File: config.mk
export PLATFORM = ihp-sg13g2
export DESIGN_NAME = multicycle_control
export DESIGN_NICKNAME = d
export VERILOG_FILES = /design/src/rtl/mc_pkg.sv /design/src/rtl/multicycle_control_alu_decoder.sv /design/src/rtl/multicycle_control.sv
export SDC_FILE = /design/constraint.sdc
export NUM_CORES = 1
export LEC_CHECK = 0
export ABC_CLOCK_PERIOD_IN_PS = 1300
export BUFFER_PORTS_ARGS = -buffer_cell sg13g2_buf_1
export CAP_MARGIN = 0
export CELL_PAD_IN_SITES_DETAIL_PLACEMENT = 1
export CELL_PAD_IN_SITES_GLOBAL_PLACEMENT = 1
export CORE_UTILIZATION = 34
export DETAILED_ROUTE_END_ITERATION = 12
export PLACE_DENSITY_LB_ADDON = 0.1
export SKIP_CTS_REPAIR_TIMING = 1
export SKIP_LAST_GASP = 1
export SLEW_MARGIN = 40
export SYNTH_ARGS = -nofsm -noshare
export SYNTH_HDL_FRONTEND = slang
export SYNTH_HIERARCHICAL = 1
export SYNTH_SLANG_ARGS = --single-unit
File: constraint.sdc
create_clock -name clk -period 1.3 [get_ports clk]
set_input_delay 0 -clock clk [delete_from_list [all_inputs] [get_ports clk]]
set_output_delay 0 -clock clk [all_outputs]
set_load 0.05 [all_outputs]
File: src/rtl/mc_pkg.sv
// ----------------------------------------------------------------------------
// mc_pkg
// Shared types and constants for the multi-cycle RV32I control unit.
//   alu_op_t   : 4-bit ALU operation codes driven on the operation port
//   state_t    : control FSM state encoding
//   opc_*      : RV32I major opcodes recognised by the controller
//   srca_*     : ALU A-operand mux selects
//   srcb_*     : ALU B-operand mux selects
//   res_*      : result-bus mux selects
//   decode_target() : state entered after DECODE for a given opcode
// ----------------------------------------------------------------------------
package mc_pkg;

  typedef enum logic [3:0] {
    OP_ADD = 4'b0000,
    OP_SLL = 4'b0001,
    OP_SLT = 4'b0010,
    OP_XOR = 4'b0100,
    OP_SRL = 4'b0101,
    OP_OR  = 4'b0110,
    OP_AND = 4'b0111,
    OP_SUB = 4'b1000,
    OP_BNE = 4'b1001,
    OP_BLT = 4'b1010,
    OP_BGE = 4'b1011
  } alu_op_t;

  typedef enum logic [3:0] {
    S_FETCH    = 4'd0,
    S_DECODE   = 4'd1,
    S_MEMADR   = 4'd2,
    S_MEMREAD  = 4'd3,
    S_MEMWB    = 4'd4,
    S_MEMWRITE = 4'd5,
    S_EXECR    = 4'd6,
    S_EXECI    = 4'd7,
    S_ALUWB    = 4'd8,
    S_BRANCH   = 4'd9,
    S_JAL      = 4'd10,
    S_JALPC    = 4'd11,
    S_LUI      = 4'd12,
    S_TRAP     = 4'd13
  } state_t;

  localparam logic [6:0] OPC_LOAD   = 7'b0000011;
  localparam logic [6:0] OPC_STORE  = 7'b0100011;
  localparam logic [6:0] OPC_OP     = 7'b0110011;
  localparam logic [6:0] OPC_OPIMM  = 7'b0010011;
  localparam logic [6:0] OPC_BRANCH = 7'b1100011;
  localparam logic [6:0] OPC_JAL    = 7'b1101111;
  localparam logic [6:0] OPC_LUI    = 7'b0110111;

  localparam logic [1:0] SRCA_PC    = 2'd0;
  localparam logic [1:0] SRCA_OLDPC = 2'd1;
  localparam logic [1:0] SRCA_RS1   = 2'd2;
  localparam logic [1:0] SRCA_ZERO  = 2'd3;

  localparam logic [1:0] SRCB_RS2   = 2'd0;
  localparam logic [1:0] SRCB_IMM   = 2'd1;
  localparam logic [1:0] SRCB_FOUR  = 2'd2;

  localparam logic [1:0] RES_ALUOUT  = 2'd0;
  localparam logic [1:0] RES_MEMDATA = 2'd1;
  localparam logic [1:0] RES_ALU     = 2'd2;

  // Dispatch from DECODE; anything unrecognised goes to TRAP.
  function automatic state_t decode_target(input logic [6:0] opc);
    state_t s;
    case (opc)
      OPC_LOAD,
      OPC_STORE:  s = S_MEMADR;
      OPC_OP:     s = S_EXECR;
      OPC_OPIMM:  s = S_EXECI;
      OPC_BRANCH: s = S_BRANCH;
      OPC_JAL:    s = S_JAL;
      OPC_LUI:    s = S_LUI;
      default:    s = S_TRAP;
    endcase
    return s;
  endfunction

endpackage

File: src/rtl/multicycle_control_alu_decoder.sv
// ----------------------------------------------------------------------------
// mc_alu_decoder
// Purely combinational ALU operation decoder.
//   opcode    in  7  instruction major opcode
//   funct3    in  3  instruction funct3 field
//   funct7    in  7  instruction funct7 field
//   operation out 4  ALU operation for EXECR / EXECI / BRANCH
//   illegal   out 1  opcode/funct combination not supported by this core
// Opcodes that only need address/target arithmetic (load, store, jal, lui)
// decode to ADD and are never illegal here.
// ----------------------------------------------------------------------------
module mc_alu_decoder
  import mc_pkg::*;
(
  input  logic [6:0] opcode,
  input  logic [2:0] funct3,
  input  logic [6:0] funct7,
  output alu_op_t    operation,
  output logic       illegal
);

  // R-type accepts funct7 = 0 for every op and 0100000 only for SUB (no SRA).
  // I-type ignores funct7 except on shifts, where SRAI is rejected.
  always_comb begin
    operation = OP_ADD;
    illegal   = 1'b0;
    case (opcode)
      OPC_OP: begin
        if (funct7 == 7'b0100000) begin
          if (funct3 == 3'b000) operation = OP_SUB;
          else                  illegal   = 1'b1;
        end else if (funct7 != 7'b0000000) begin
          illegal = 1'b1;
        end else begin
          case (funct3)
            3'b000:  operation = OP_ADD;
            3'b001:  operation = OP_SLL;
            3'b010:  operation = OP_SLT;
            3'b100:  operation = OP_XOR;
            3'b101:  operation = OP_SRL;
            3'b110:  operation = OP_OR;
            3'b111:  operation = OP_AND;
            default: illegal   = 1'b1;
          endcase
        end
      end
      OPC_OPIMM: begin
        case (funct3)
          3'b000: operation = OP_ADD;
          3'b001: begin
            operation = OP_SLL;
            illegal   = (funct7 != 7'b0000000);
          end
          3'b010: operation = OP_SLT;
          3'b100: operation = OP_XOR;
          3'b101: begin
            operation = OP_SRL;
            illegal   = (funct7 != 7'b0000000);
          end
          3'b110:  operation = OP_OR;
          3'b111:  operation = OP_AND;
          default: illegal   = 1'b1;
        endcase
      end
      OPC_BRANCH: begin
        case (funct3)
          3'b000:  operation = OP_SUB;
          3'b001:  operation = OP_BNE;
          3'b100:  operation = OP_BLT;
          3'b101:  operation = OP_BGE;
          default: illegal   = 1'b1;
        endcase
      end
      OPC_LOAD, OPC_STORE, OPC_JAL, OPC_LUI: operation = OP_ADD;
      default: illegal = 1'b1;
    endcase
  end

endmodule

File: src/rtl/multicycle_control.sv
// ----------------------------------------------------------------------------
// multicycle_control
// Main control FSM of the multi-cycle RV32I datapath: sequences
// fetch / decode / execute / memory / writeback and drives mux selects,
// write strobes, the ALU operation code and the memory handshake.
//   clk         in   1  system clock, rising edge
//   rst_n       in   1  asynchronous active-low reset
//   instr       in  32  instruction register contents (valid from DECODE)
//   zero        in   1  ALU zero flag, 1 = branch condition true
//   mem_ready   in   1  memory completes the current access this cycle
//   mem_req     out  1  memory access request, held until mem_ready
//   mem_write   out  1  qualifies mem_req as a store
//   adr_src     out  1  0 = PC, 1 = ALU_OUT register as memory address
//   ir_write    out  1  load INSTR / OLD_PC registers
//   pc_write    out  1  load PC from result bus
//   reg_write   out  1  register-file write enable
//   alu_src_a   out  2  0 = PC, 1 = OLD_PC, 2 = rs1, 3 = zero
//   alu_src_b   out  2  0 = rs2, 1 = immediate, 2 = constant 4
//   result_src  out  2  0 = ALU_OUT reg, 1 = MEM_DATA reg, 2 = ALU result
//   operation   out  4  ALU operation code
//   illegal     out  1  sticky: unsupported instruction decoded
//   instret     out XLEN retired-instruction count (only with MC_INSTRET_EN)
// Optional feature macro: MC_INSTRET_EN adds the instret port and counter.
// ----------------------------------------------------------------------------
module multicycle_control
  import mc_pkg::*;
#(
  parameter int XLEN = 32
) (
  input  logic        clk,
  input  logic        rst_n,
  input  logic [31:0] instr,
  input  logic        zero,
  input  logic        mem_ready,
  output logic        mem_req,
  output logic        mem_write,
  output logic        adr_src,
  output logic        ir_write,
  output logic        pc_write,
  output logic        reg_write,
  output logic [1:0]  alu_src_a,
  output logic [1:0]  alu_src_b,
  output logic [1:0]  result_src,
  output logic [3:0]  operation,
  output logic        illegal
`ifdef MC_INSTRET_EN
  ,
  output logic [XLEN-1:0] instret
`endif
);

  state_t     state;
  state_t     next_state;
  alu_op_t    dec_op;
  logic       dec_illegal;
  logic [6:0] opcode;
  logic       unused_instr_bits;

  assign opcode            = instr[6:0];
  assign unused_instr_bits = ^{instr[24:15], instr[11:7]};

  mc_alu_decoder u_alu_decoder (
    .opcode    (opcode),
    .funct3    (instr[14:12]),
    .funct7    (instr[31:25]),
    .operation (dec_op),
    .illegal   (dec_illegal)
  );

  // State register; reset aborts whatever is in flight and restarts at FETCH.
  always_ff @(posedge clk or negedge rst_n) begin
    if (!rst_n) state <= S_FETCH;
    else        state <= next_state;
  end

  // Next-state logic. Illegal funct combinations are caught in DECODE so no
  // write strobe is ever issued for an unsupported instruction.
  always_comb begin
    next_state = state;
    case (state)
      S_FETCH:    if (mem_ready) next_state = S_DECODE;
      S_DECODE:   next_state = dec_illegal ? S_TRAP : decode_target(opcode);
      S_MEMADR:   next_state = (opcode == OPC_LOAD) ? S_MEMREAD : S_MEMWRITE;
      S_MEMREAD:  if (mem_ready) next_state = S_MEMWB;
      S_MEMWB:    next_state = S_FETCH;
      S_MEMWRITE: if (mem_ready) next_state = S_FETCH;
      S_EXECR,
      S_EXECI:    next_state = dec_illegal ? S_TRAP : S_ALUWB;
      S_ALUWB:    next_state = S_FETCH;
      S_BRANCH:   next_state = S_FETCH;
      S_JAL:      next_state = S_JALPC;
      S_JALPC:    next_state = S_FETCH;
      S_LUI:      next_state = S_FETCH;
      S_TRAP:     next_state = S_TRAP;
      default:    next_state = S_FETCH;
    endcase
  end

  // Output decode. Everything is forced to zero while rst_n is low so a
  // reset in the middle of an access drops the request in the same cycle.
  always_comb begin
    mem_req    = 1'b0;
    mem_write  = 1'b0;
    adr_src    = 1'b0;
    ir_write   = 1'b0;
    pc_write   = 1'b0;
    reg_write  = 1'b0;
    alu_src_a  = SRCA_PC;
    alu_src_b  = SRCB_RS2;
    result_src = RES_ALUOUT;
    operation  = OP_ADD;
    illegal    = 1'b0;
    case (state)
      S_FETCH: begin
        mem_req    = 1'b1;
        alu_src_a  = SRCA_PC;
        alu_src_b  = SRCB_FOUR;
        result_src = RES_ALU;
        ir_write   = mem_ready;
        pc_write   = mem_ready;
      end
      S_DECODE: begin
        alu_src_a = SRCA_OLDPC;
        alu_src_b = SRCB_IMM;
      end
      S_MEMADR: begin
        alu_src_a = SRCA_RS1;
        alu_src_b = SRCB_IMM;
      end
      S_MEMREAD: begin
        mem_req = 1'b1;
        adr_src = 1'b1;
      end
      S_MEMWB: begin
        result_src = RES_MEMDATA;
        reg_write  = 1'b1;
      end
      S_MEMWRITE: begin
        mem_req   = 1'b1;
        mem_write = 1'b1;
        adr_src   = 1'b1;
      end
      S_EXECR: begin
        alu_src_a = SRCA_RS1;
        alu_src_b = SRCB_RS2;
        operation = dec_op;
      end
      S_EXECI: begin
        alu_src_a = SRCA_RS1;
        alu_src_b = SRCB_IMM;
        operation = dec_op;
      end
      S_ALUWB: begin
        result_src = RES_ALUOUT;
        reg_write  = 1'b1;
      end
      // ALU_OUT still holds the target computed in DECODE.
      S_BRANCH: begin
        alu_src_a  = SRCA_RS1;
        alu_src_b  = SRCB_RS2;
        operation  = dec_op;
        result_src = RES_ALUOUT;
        pc_write   = zero;
      end
      S_JAL: begin
        alu_src_a  = SRCA_OLDPC;
        alu_src_b  = SRCB_FOUR;
        result_src = RES_ALU;
        reg_write  = 1'b1;
      end
      S_JALPC: begin
        result_src = RES_ALUOUT;
        pc_write   = 1'b1;
      end
      // Zero on the A input makes the ALU pass the U-immediate straight through.
      S_LUI: begin
        alu_src_a  = SRCA_ZERO;
        alu_src_b  = SRCB_IMM;
        result_src = RES_ALU;
        reg_write  = 1'b1;
      end
      S_TRAP: illegal = 1'b1;
      default: ;
    endcase
    if (!rst_n) begin
      mem_req    = 1'b0;
      mem_write  = 1'b0;
      adr_src    = 1'b0;
      ir_write   = 1'b0;
      pc_write   = 1'b0;
      reg_write  = 1'b0;
      alu_src_a  = 2'd0;
      alu_src_b  = 2'd0;
      result_src = 2'd0;
      operation  = 4'd0;
      illegal    = 1'b0;
    end
  end

`ifdef MC_INSTRET_EN
  logic retire;

  // An instruction retires on the last cycle of its sequence.
  always_comb begin
    retire = 1'b0;
    case (state)
      S_MEMWB, S_ALUWB, S_BRANCH, S_JALPC, S_LUI: retire = 1'b1;
      S_MEMWRITE: retire = mem_ready;
      default:    retire = 1'b0;
    endcase
  end

  // Free-running retired-instruction counter, wraps naturally.
  always_ff @(posedge clk or negedge rst_n) begin
    if (!rst_n)      instret <= '0;
    else if (retire) instret <= instret + XLEN'(1);
  end
`endif

endmodule

* After elaboration in Yosys (flattened, before gate mapping)
Index checks and enable logic that the tools add are counted. W data, S select, Z words.
Word-level totals: bits in registers 4, input port bits 36, output and inout port bits 17, logic and storage cells 94
Operators by class: eq/ne operators 30, multiplexer cells 43, reduce and logical (&&, ||, !) cells 20
Operators by type and width (count):
- $mux W4 | 9
- $pmux W4 S8 | 1
- $eq A7 B6 Y1 const B | 4
- $eq A4 B4 Y1 const B | 6
- $pmux W4 S6 | 1
- $reduce_or A4 Y1 | 5
- $mux W1 | 18
- $pmux W3 S6 | 1
- $eq A4 B3 Y1 const B | 4
- $pmux W4 S4 | 1
- $eq A7 B7 Y1 const B | 2
- $eq A3 B3 Y1 const B | 4
- $pmux W4 S3 | 1
- $reduce_or A2 Y1 | 6
- $reduce_or A3 Y1 | 3
- $eq A4 B2 Y1 const B | 2
- $pmux W2 S2 | 2
- $eq A7 B2 Y1 const B | 1
- $eq A7 B5 Y1 const B | 1
- $reduce_bool A7 Y1 | 1
- $reduce_or A7 Y1 | 1
- $mux W2 | 3
- $mux W3 | 2
- $ne A2 B2 Y1 const B | 3
- 11 further kinds | 11

* Depth between registers and ports, before layout
Gate-level depths: netlist of run 1.
depth in word-level cells 8, depth in mapped cells 8, depth with buffers taken out 8

* Modules after synthesis
The synthesis of run 1 kept the hierarchy.
Modules (own cells, without submodules):
- multicycle_control | times used 1, cells an instance 115, area each 1317.1 um^2, seq. area each 196.0 um^2
- mc_alu_decoder | times used 1, cells an instance 39, area each 373.8 um^2, seq. area each 0.0 um^2

* Worst setup path after synthesis of run 1
Ideal clock, no wire load.
path kind reg-to-output, start reg state[2], end out result_src[0], arrival time 1126 ps, data required time 1300 ps, slack 174 ps, stages on the path, launching flop included 4, path buffers 1, path through dfrbpq_1 inv_1 buf_2 nor4_1
Between the ends: word-level cells in the longest chain between the ends 4, elaborated cells on any way between the ends 7, classes of those cells eq/ne (3); mux (2); reduce/logical (2)
Ends and longest elaborated chain:
- from (decl) | RTL line multicycle_control.sv:52 | state_t state;
- from (signal assigned) | RTL line multicycle_control.sv:73 | else state <= next_state;
- $eq A4 B4 Y1 / $logic_not A4 Y1 (equally long branches) | RTL line multicycle_control.sv:113 | case (state)
- $reduce_or A3 Y1 (no source line)
- $pmux W2 S2 (*) | RTL line multicycle_control.sv:113
- $mux W2 (*) | RTL line multicycle_control.sv:185 | if (!rst_n) begin
- to (decl) | RTL line multicycle_control.sv:43 | output logic [1:0] result_src,
Every way passes the cells marked *; elsewhere a longest branch is shown, timed or not.

* Worst setup path in the final report of run 1
start reg state[0], end out alu_src_a[0]
Between the ends: word-level cells in the longest chain between the ends 4, elaborated cells on any way between the ends 11, classes of those cells eq/ne (7); mux (2); reduce/logical (2)
Ends and longest elaborated chain:
- $eq A4 B3 Y1, or another cell as far along | RTL line multicycle_control.sv:113
- $reduce_or A4 Y1 (no source line) / $reduce_or A2 Y1 (equally long branches)
- $pmux W2 S3 (*) | RTL line multicycle_control.sv:113
- $mux W2 (*) | RTL line multicycle_control.sv:185
- to (decl) | RTL line multicycle_control.sv:41 | output logic [1:0] alu_src_a,
Marks and branches as above.

==> results of run 1 <==
-- cell usage in the layout, fill, tap and decap left out, drive strengths merged --
| master | instances |
|---|---|
| buf | 55 |
| o21ai | 17 |
| nand2 | 16 |
| nor2 | 16 |
| inv | 10 |
| a21oi | 10 |
| nor3 | 8 |
| nor2b | 8 |
| and2 | 7 |
| a21o | 7 |
| nand2b | 6 |
| a221oi | 5 |
| a22oi | 5 |
| nand3 | 5 |
| or2 | 5 |
| dfrbpq | 4 |
| and3 | 4 |
| nor4 | 4 |
| nand4 | 3 |
| nand3b | 2 |
| or3 | 2 |
| xor2 | 1 |
| and4 | 1 |
| xnor2 | 1 |
| or4 | 1 |
-- stage by stage --
step	instance area (um^2)	hold slack [ns]	setup slack (ns)
after floorplan	1690	0.0970	0.174
after global placement	1950	0.338	0.0600
after detailed placement	1950	0.342	0.0571
after CTS	1990	0.184	0.0757
after global routing	2010	0.222	-0.0323
final	2010	0.182	0.101
-- cell type report --
type / count / share of cell area
inverter: 10 / 0.0271
multi-input combinational: 134 / 0.656
sequential: 4 / 0.0976
timing repair buffer: 52 / 0.197
clock buffer: 3 / 0.0217
-- routing by layer --
layer	share of wire	up-vias	GRT usage
Metal1	-	649	-
Metal2	0.53	595	0.164
Metal3	0.45	22	0.0960
Metal4	0.023	0	0
Metal5	0	-	0
-- final timing paths --
check	end	slack, ns	startpoint
setup / recovery	alu_src_a[0]	0.10	state[0]
hold / removal	state[1]	0.18	instr[1]
setup reg to reg	state[0]	0.19	state[1]
hold reg to reg	state[1]	0.41	state[1]
max in group asynchronous	state[2]	1.01	rst_n
min in group asynchronous	state[0]	0.27	rst_n
-- power groups by stage --
stage	sequential [W]	clock, W	combinational [W]
2_1_floorplan	0.000261	0	0.000730
3_3_place_gp	0.000277	0	0.000834
3_5_place_dp	0.000279	0	0.000860
4_1_cts	0.000277	0.000123	0.000862
5_1_grt	0.000288	0.000128	0.000971
6_report	0.000279	0.000122	0.000875
-- critical path: stages (launching register included) --
cell	delay, ns
dfrbpq_1	0.24
buf_2	0.14
nor2b_2	0.18
a221oi_1	0.13
nor3_1	0.12
buf_1	0.23
-- kinds of logic after synthesis --
logic type	count (synthesis)	share of synthesized area
flops	4	0.116
buf+inv	16	0.105
compound gates	44	0.276
xor+xnor	2	0.0172
simple gates	88	0.486
==> results.py, run 1 <==
metrics = {
    "run_status": {
        "status": "finished clean",
    },
    "critical_path": {
        "critical_path_class": "flip-flop to output port",
        "cp-end-kind": "output port",
        "worstPathArrival_ns": 1.20,
        "cp-start-kind": "flip-flop",
        "r2r_cells": 5,
        "crit_required_ns": 1.30,
        "critPathMaxFanout": 8,
    },
    "synth": {
        "synth-seq-cells": 4,
        "ys.flop_type": "dfrbpq_1",
        "postSynthCellCount": 154,
        "netlist_top_cells_area": "dfrbpq_1 12%, o21ai_1 9.1%, nand2_1 6.9%",
        "netlist_top_cells_count": "17 x o21ai_1, 16 x nand2_1, 14 x nor2_1",
        "synth_cell_type_count": 33,
        "synth.largest_area_cell": "dfrbpq_1",
        "synthMostInstantiatedCell": "o21ai_1",
        "ys_seq_area_frac": 0.116,
        "syn_area_per_cell_um2": 11.0,
        "yosysWarnings": 4,
        "synth.cell_area_mm2": 0.00169,
        "synth_fp_nets": 190,
        "yosys.area.top_type_share": 0.116,
    },
    "timing": {
        "rsz0062_at_grt": "true",
        "finalSetupTns_ns": 0,
        "finalHoldViolCount": 0,
        "max_freq_mhz": 834,
        "setup_viol": 0,
        "drv_fanout": 0,
        "slew_viol_final": 0,
        "fin_crit_sh": 0.922,
        "period_needed_ns": 1.20,
        "tightest_slew_ns": 0.263,
        "skew_ns": 0.00113,
        "slew_headroom": 0.895,
    },
    "route": {
        "drt_iter0_drc": 117,
        "totalWireLength_mm": 4.83,
        "drtAntennaViolNets": 0,
        "metal3_wirelength_mm": 2.18,
        "num_vias": 1266,
        "wl_metal4_um": 111,
        "drc": 0,
        "routedWlPerCell_um": 23.8,
        "via_per_inst": 6.24,
        "wl_metal2_mm": 2.54,
        "firstDrtPassIters": 4,
    },
    "cells_and_area": {
        "seq_area_um2": 196,
        "num-nets-final": 241,
        "area_delta_synth_final_pct": 18.7,
        "diodes": 0,
        "final-instance-count-excl-fill": 203,
        "fillCellCount": 415,
        "largest_reg_flops": 4,
        "drive_gt1_frac": 0.0985,
        "regMostFlops": "state",
        "reg.largest.list": "state: 4 flops",
        "finalCoreUtilization": 0.421,
        "multiInputGateArea_mm2": 0.00132,
    },
    "floorplan": {
        "io_pins": 53,
        "tap_cells": 0,
        "dieArea_mm2": 0.0111,
        "die_h_um": 106,
        "core_mm2": 0.00477,
        "rows": 18,
        "initial_core_util": 0.355,
        "die_w_um": 106,
    },
    "power_and_ir_drop": {
        "p_leak_nw": 154,
        "p_clk_frac": 0.095,
        "p_sw_w": 0.000661,
        "pwr-share-seq": 0.219,
        "swShare": 0.518,
        "powerDensity_mw_per_mm2": 635,
        "intPower_w": 0.000614,
        "vdd_drop_max_v": 0.00249,
        "combinationalPowerShare": 0.686,
        "total_power_w": 0.00128,
    },
    "clock_network": {
        "clk_latency_ns": 0.16,
        "numCtsBuffers": 3,
        "path_clk_slew_ns": 0.03,
        "cts.sinks": 4,
        "cts_tree": "built",
        "root_buffer": "buf_4",
        "cts_htree_levels": 1,
        "clock_path_buffers": 2,
    },
    "place": {
        "place_congestion": 0.549,
        "port_buffers": 37,
        "dp.cells": 200,
        "dpl.hpwl_mm": 4.12,
    },
    "global_routing": {
        "grt_max_degree": 9,
        "grt_pass1_wl_mm": 8.09,
        "antenna_found_initial": 0,
        "grt.overflow.total": 0,
        "grt_pass1_vias": 1338,
        "track_usage": 0.0628,
    },
    "worst_hold_path": {
        "holdPathStages": 5,
        "min_path_type": "input pin to flip-flop",
    },
    "job": {
        "timing.max_cap.violations": 0,
    },
}
Power figures use the tool's default switching activity.
==> run 2: changes to the inputs <==
--- a/config.mk
+++ b/config.mk
@@ -5,14 +5,16 @@
 export SDC_FILE = /design/constraint.sdc
 export NUM_CORES = 1
 export LEC_CHECK = 0
+export ABC_AREA = 1
 export ABC_CLOCK_PERIOD_IN_PS = 1300
 export BUFFER_PORTS_ARGS = -buffer_cell sg13g2_buf_1
 export CAP_MARGIN = 0
 export CELL_PAD_IN_SITES_DETAIL_PLACEMENT = 1
 export CELL_PAD_IN_SITES_GLOBAL_PLACEMENT = 1
-export CORE_UTILIZATION = 34
+export CORE_UTILIZATION = 32
 export DETAILED_ROUTE_END_ITERATION = 12
 export PLACE_DENSITY_LB_ADDON = 0.1
+export REMOVE_ABC_BUFFERS = 1
 export SKIP_CTS_REPAIR_TIMING = 1
 export SKIP_LAST_GASP = 1
 export SLEW_MARGIN = 40
==> results.py, run 2 <==
metrics = {
    "cells_and_area": {
        "final_common_cell": "buf_1",
        "num-nets-final": 242,
        "fillCellCount": 403,
        "reg.largest.list": "state: 4 flops",
        "multiInputGateArea_mm2": 0.00121,
        "design_area_mm2": 0.00191,
        "final-instance-count-excl-fill": 204,
        "layout_common_cells": "37 x buf_1, 25 x nand2_1, 22 x inv_1, 15 x nor2_1",
        "diodes": 0,
        "drive_gt1_frac": 0.206,
        "regMostFlops": "state",
        "seq_area_um2": 196,
        "largest_reg_flops": 4,
        "area_delta_synth_final_pct": 21.1,
    },
    "place": {
        "postPlaceCellArea_mm2": 0.00186,
        "port_buffers": 37,
        "place_ws_ns": 0.0962,
        "dpl.hpwl_mm": 3.66,
        "place_congestion": 0.503,
        "dp.cells": 201,
    },
    "synth": {
        "netlist_top_cells_count": "25 x nand2_1, 22 x inv_1, 15 x nor2_1",
        "synth.largest_area_cell": "dfrbpq_1",
        "netlist_top_cells_area": "dfrbpq_1 12%, nand2_1 11%, nand2_2 8.3%",
        "synth_cell_type_count": 22,
        "yosys.area.top_type_share": 0.124,
        "ys.flop_type": "dfrbpq_1",
        "syn_area_per_cell_um2": 9.74,
        "synthMostInstantiatedCell": "nand2_1",
        "yosysWarnings": 4,
        "synth-seq-cells": 4,
        "ys_seq_area_frac": 0.124,
        "synth.cell_area_mm2": 0.00158,
        "postSynthCellCount": 162,
    },
    "route": {
        "totalWireLength_mm": 4.15,
        "drt_iter0_drc": 39,
        "routedWlPerCell_um": 20.4,
        "via_per_inst": 5.41,
        "num_vias": 1104,
        "drtAntennaViolNets": 0,
        "drc": 0,
        "firstDrtPassIters": 4,
    },
    "timing": {
        "whs_ns": 0.137,
        "fin_crit_sh": 0.895,
        "period_needed_ns": 1.16,
        "rsz0062_at_grt": "false",
        "max_freq_mhz": 859,
        "fin_ws_ns": 0.136,
        "finalSetupTns_ns": 0,
        "finalHoldViolCount": 0,
        "slew_viol_final": 0,
        "skew_ns": 0.000564,
        "setup_viol": 0,
        "drv_fanout": 0,
        "slew_headroom": 0.910,
        "tightest_slew_ns": 0.226,
    },
    "global_routing": {
        "grt_use_metal3": 0.0712,
        "grt_pass1_vias": 1133,
        "track_usage": 0.0533,
        "busiest_layer": "Metal2",
        "metal2_usage": 0.153,
        "grt.overflow.total": 0,
        "grt_max_degree": 9,
        "grt_pass1_wl_mm": 6.77,
        "gr-usage-metal4": 0,
        "antenna_found_initial": 0,
    },
    "critical_path": {
        "critical_path_class": "flip-flop to output port",
        "slowest_stage": "dfrbpq_1",
        "cp-end-kind": "output port",
        "cpPeakStageDelay_ns": 0.25,
        "regToRegSetupSlack_ns": 0.24,
        "cp-startpoint": "state[0]",
        "timing.rr.start": "state[0]",
        "critPathMaxFanout": 6,
        "crit_required_ns": 1.30,
        "cp-endpoint": "alu_src_b[0]",
        "r2r_end": "state[2]",
        "cp_common_cell": "o21ai_1",
        "cp-start-kind": "flip-flop",
        "path_cells": "nor2_1 -> inv_1 -> nor3_1 -> o21ai_1 -> o21ai_1 -> buf_2",
        "r2r_cells": 8,
        "worstPathArrival_ns": 1.16,
    },
    "floorplan": {
        "die_h_um": 105,
        "dieArea_mm2": 0.0111,
        "initial_core_util": 0.333,
        "core_mm2": 0.00474,
        "rows": 18,
        "io_pins": 53,
        "tap_cells": 0,
        "die_w_um": 105,
    },
    "run_status": {
        "status": "finished clean",
    },
    "clock_network": {
        "numCtsBuffers": 3,
        "cts_tree": "built",
        "cts_htree_levels": 1,
        "root_buffer": "buf_4",
        "clock_path_buffers": 2,
        "clk_latency_ns": 0.15,
        "cts.sinks": 4,
        "path_clk_slew_ns": 0.03,
    },
    "power_and_ir_drop": {
        "p_clk_frac": 0.107,
        "p_sw_w": 0.000545,
        "vdd_drop_max_v": 0.00329,
        "intPower_w": 0.000524,
        "powerDensity_mw_per_mm2": 559,
        "pwr-share-seq": 0.267,
        "swShare": 0.510,
        "p_leak_nw": 160,
        "combinationalPowerShare": 0.626,
    },
    "worst_hold_path": {
        "min_path_type": "input pin to flip-flop",
        "holdPathStages": 5,
    },
    "job": {
        "timing.max_cap.violations": 0,
    },
}
[run 2: changes by cell type in the layout (fill, tap and decap cells not counted), moves of 7 or more]
cell,previous run,this run
nand2_2,0,12
nand3_1,5,12
nor2_2,2,11
inv_1,10,22
o21ai_1,17,7
nand2_1,16,25
[run 2: worst min path at each step]
stage | start | to
after CTS | mem_ready | state[0]
after floorplan | rst_n | state[0]
after detailed placement | mem_ready | state[0]
after global placement | mem_ready | state[0]
after global routing | mem_ready | state[0]
final | mem_ready | state[0]
[run 2: critical path, delay by kind of cell (launching register included)]
kind	cells	cell delay, ns
simple gates	2	0.31
compound gates	2	0.19
buf+inv	2	0.25
flops	1	0.25
[run 2: cells by family (layout without fill, tap and decap cells)]
group,count (synthesis),count (layout),share of synthesized area
AOI/OAI and AO/OA,18,18,0.106
and+or+nand+nor,112,112,0.662
buffers and inverters,28,70,0.108
DFF,4,4,0.124
[run 2: power by group through the flow]
stage	logic, W	registers, W	clock network [W]
after CTS	0.000659	0.000286	0.000117
final	0.000669	0.000286	0.000115
after floorplan	0.000502	0.000274	0
after global routing	0.000730	0.000291	0.000123
after global placement	0.000645	0.000287	0
after detailed placement	0.000659	0.000286	0
[run 2: cell type report]
| class | count | share of cell area |
|---|---|---|
| Inverter | 26 | 0.0816 |
| Multi-Input combinational cell | 130 | 0.634 |
| Clock buffer | 3 | 0.0228 |
| Timing Repair Buffer | 41 | 0.159 |
| Sequential cell | 4 | 0.102 |
[run 2: routing by layer]
layer	wire [um]	vias up	share of wire
Metal4	18	0	0.0043
Metal1	-	603	-
Metal2	2560	494	0.62
Metal3	1570	7	0.38
Metal5	0	-	0
[run 2: stage by stage]
stage / util / total power (W)
CTS: 0.402 / 0.00106
finish: 0.404 / 0.00107
floorplan: - / 0.000775
global route: 0.404 / 0.00114
global placement: 0.393 / 0.000931
detailed placement: 0.393 / 0.000946
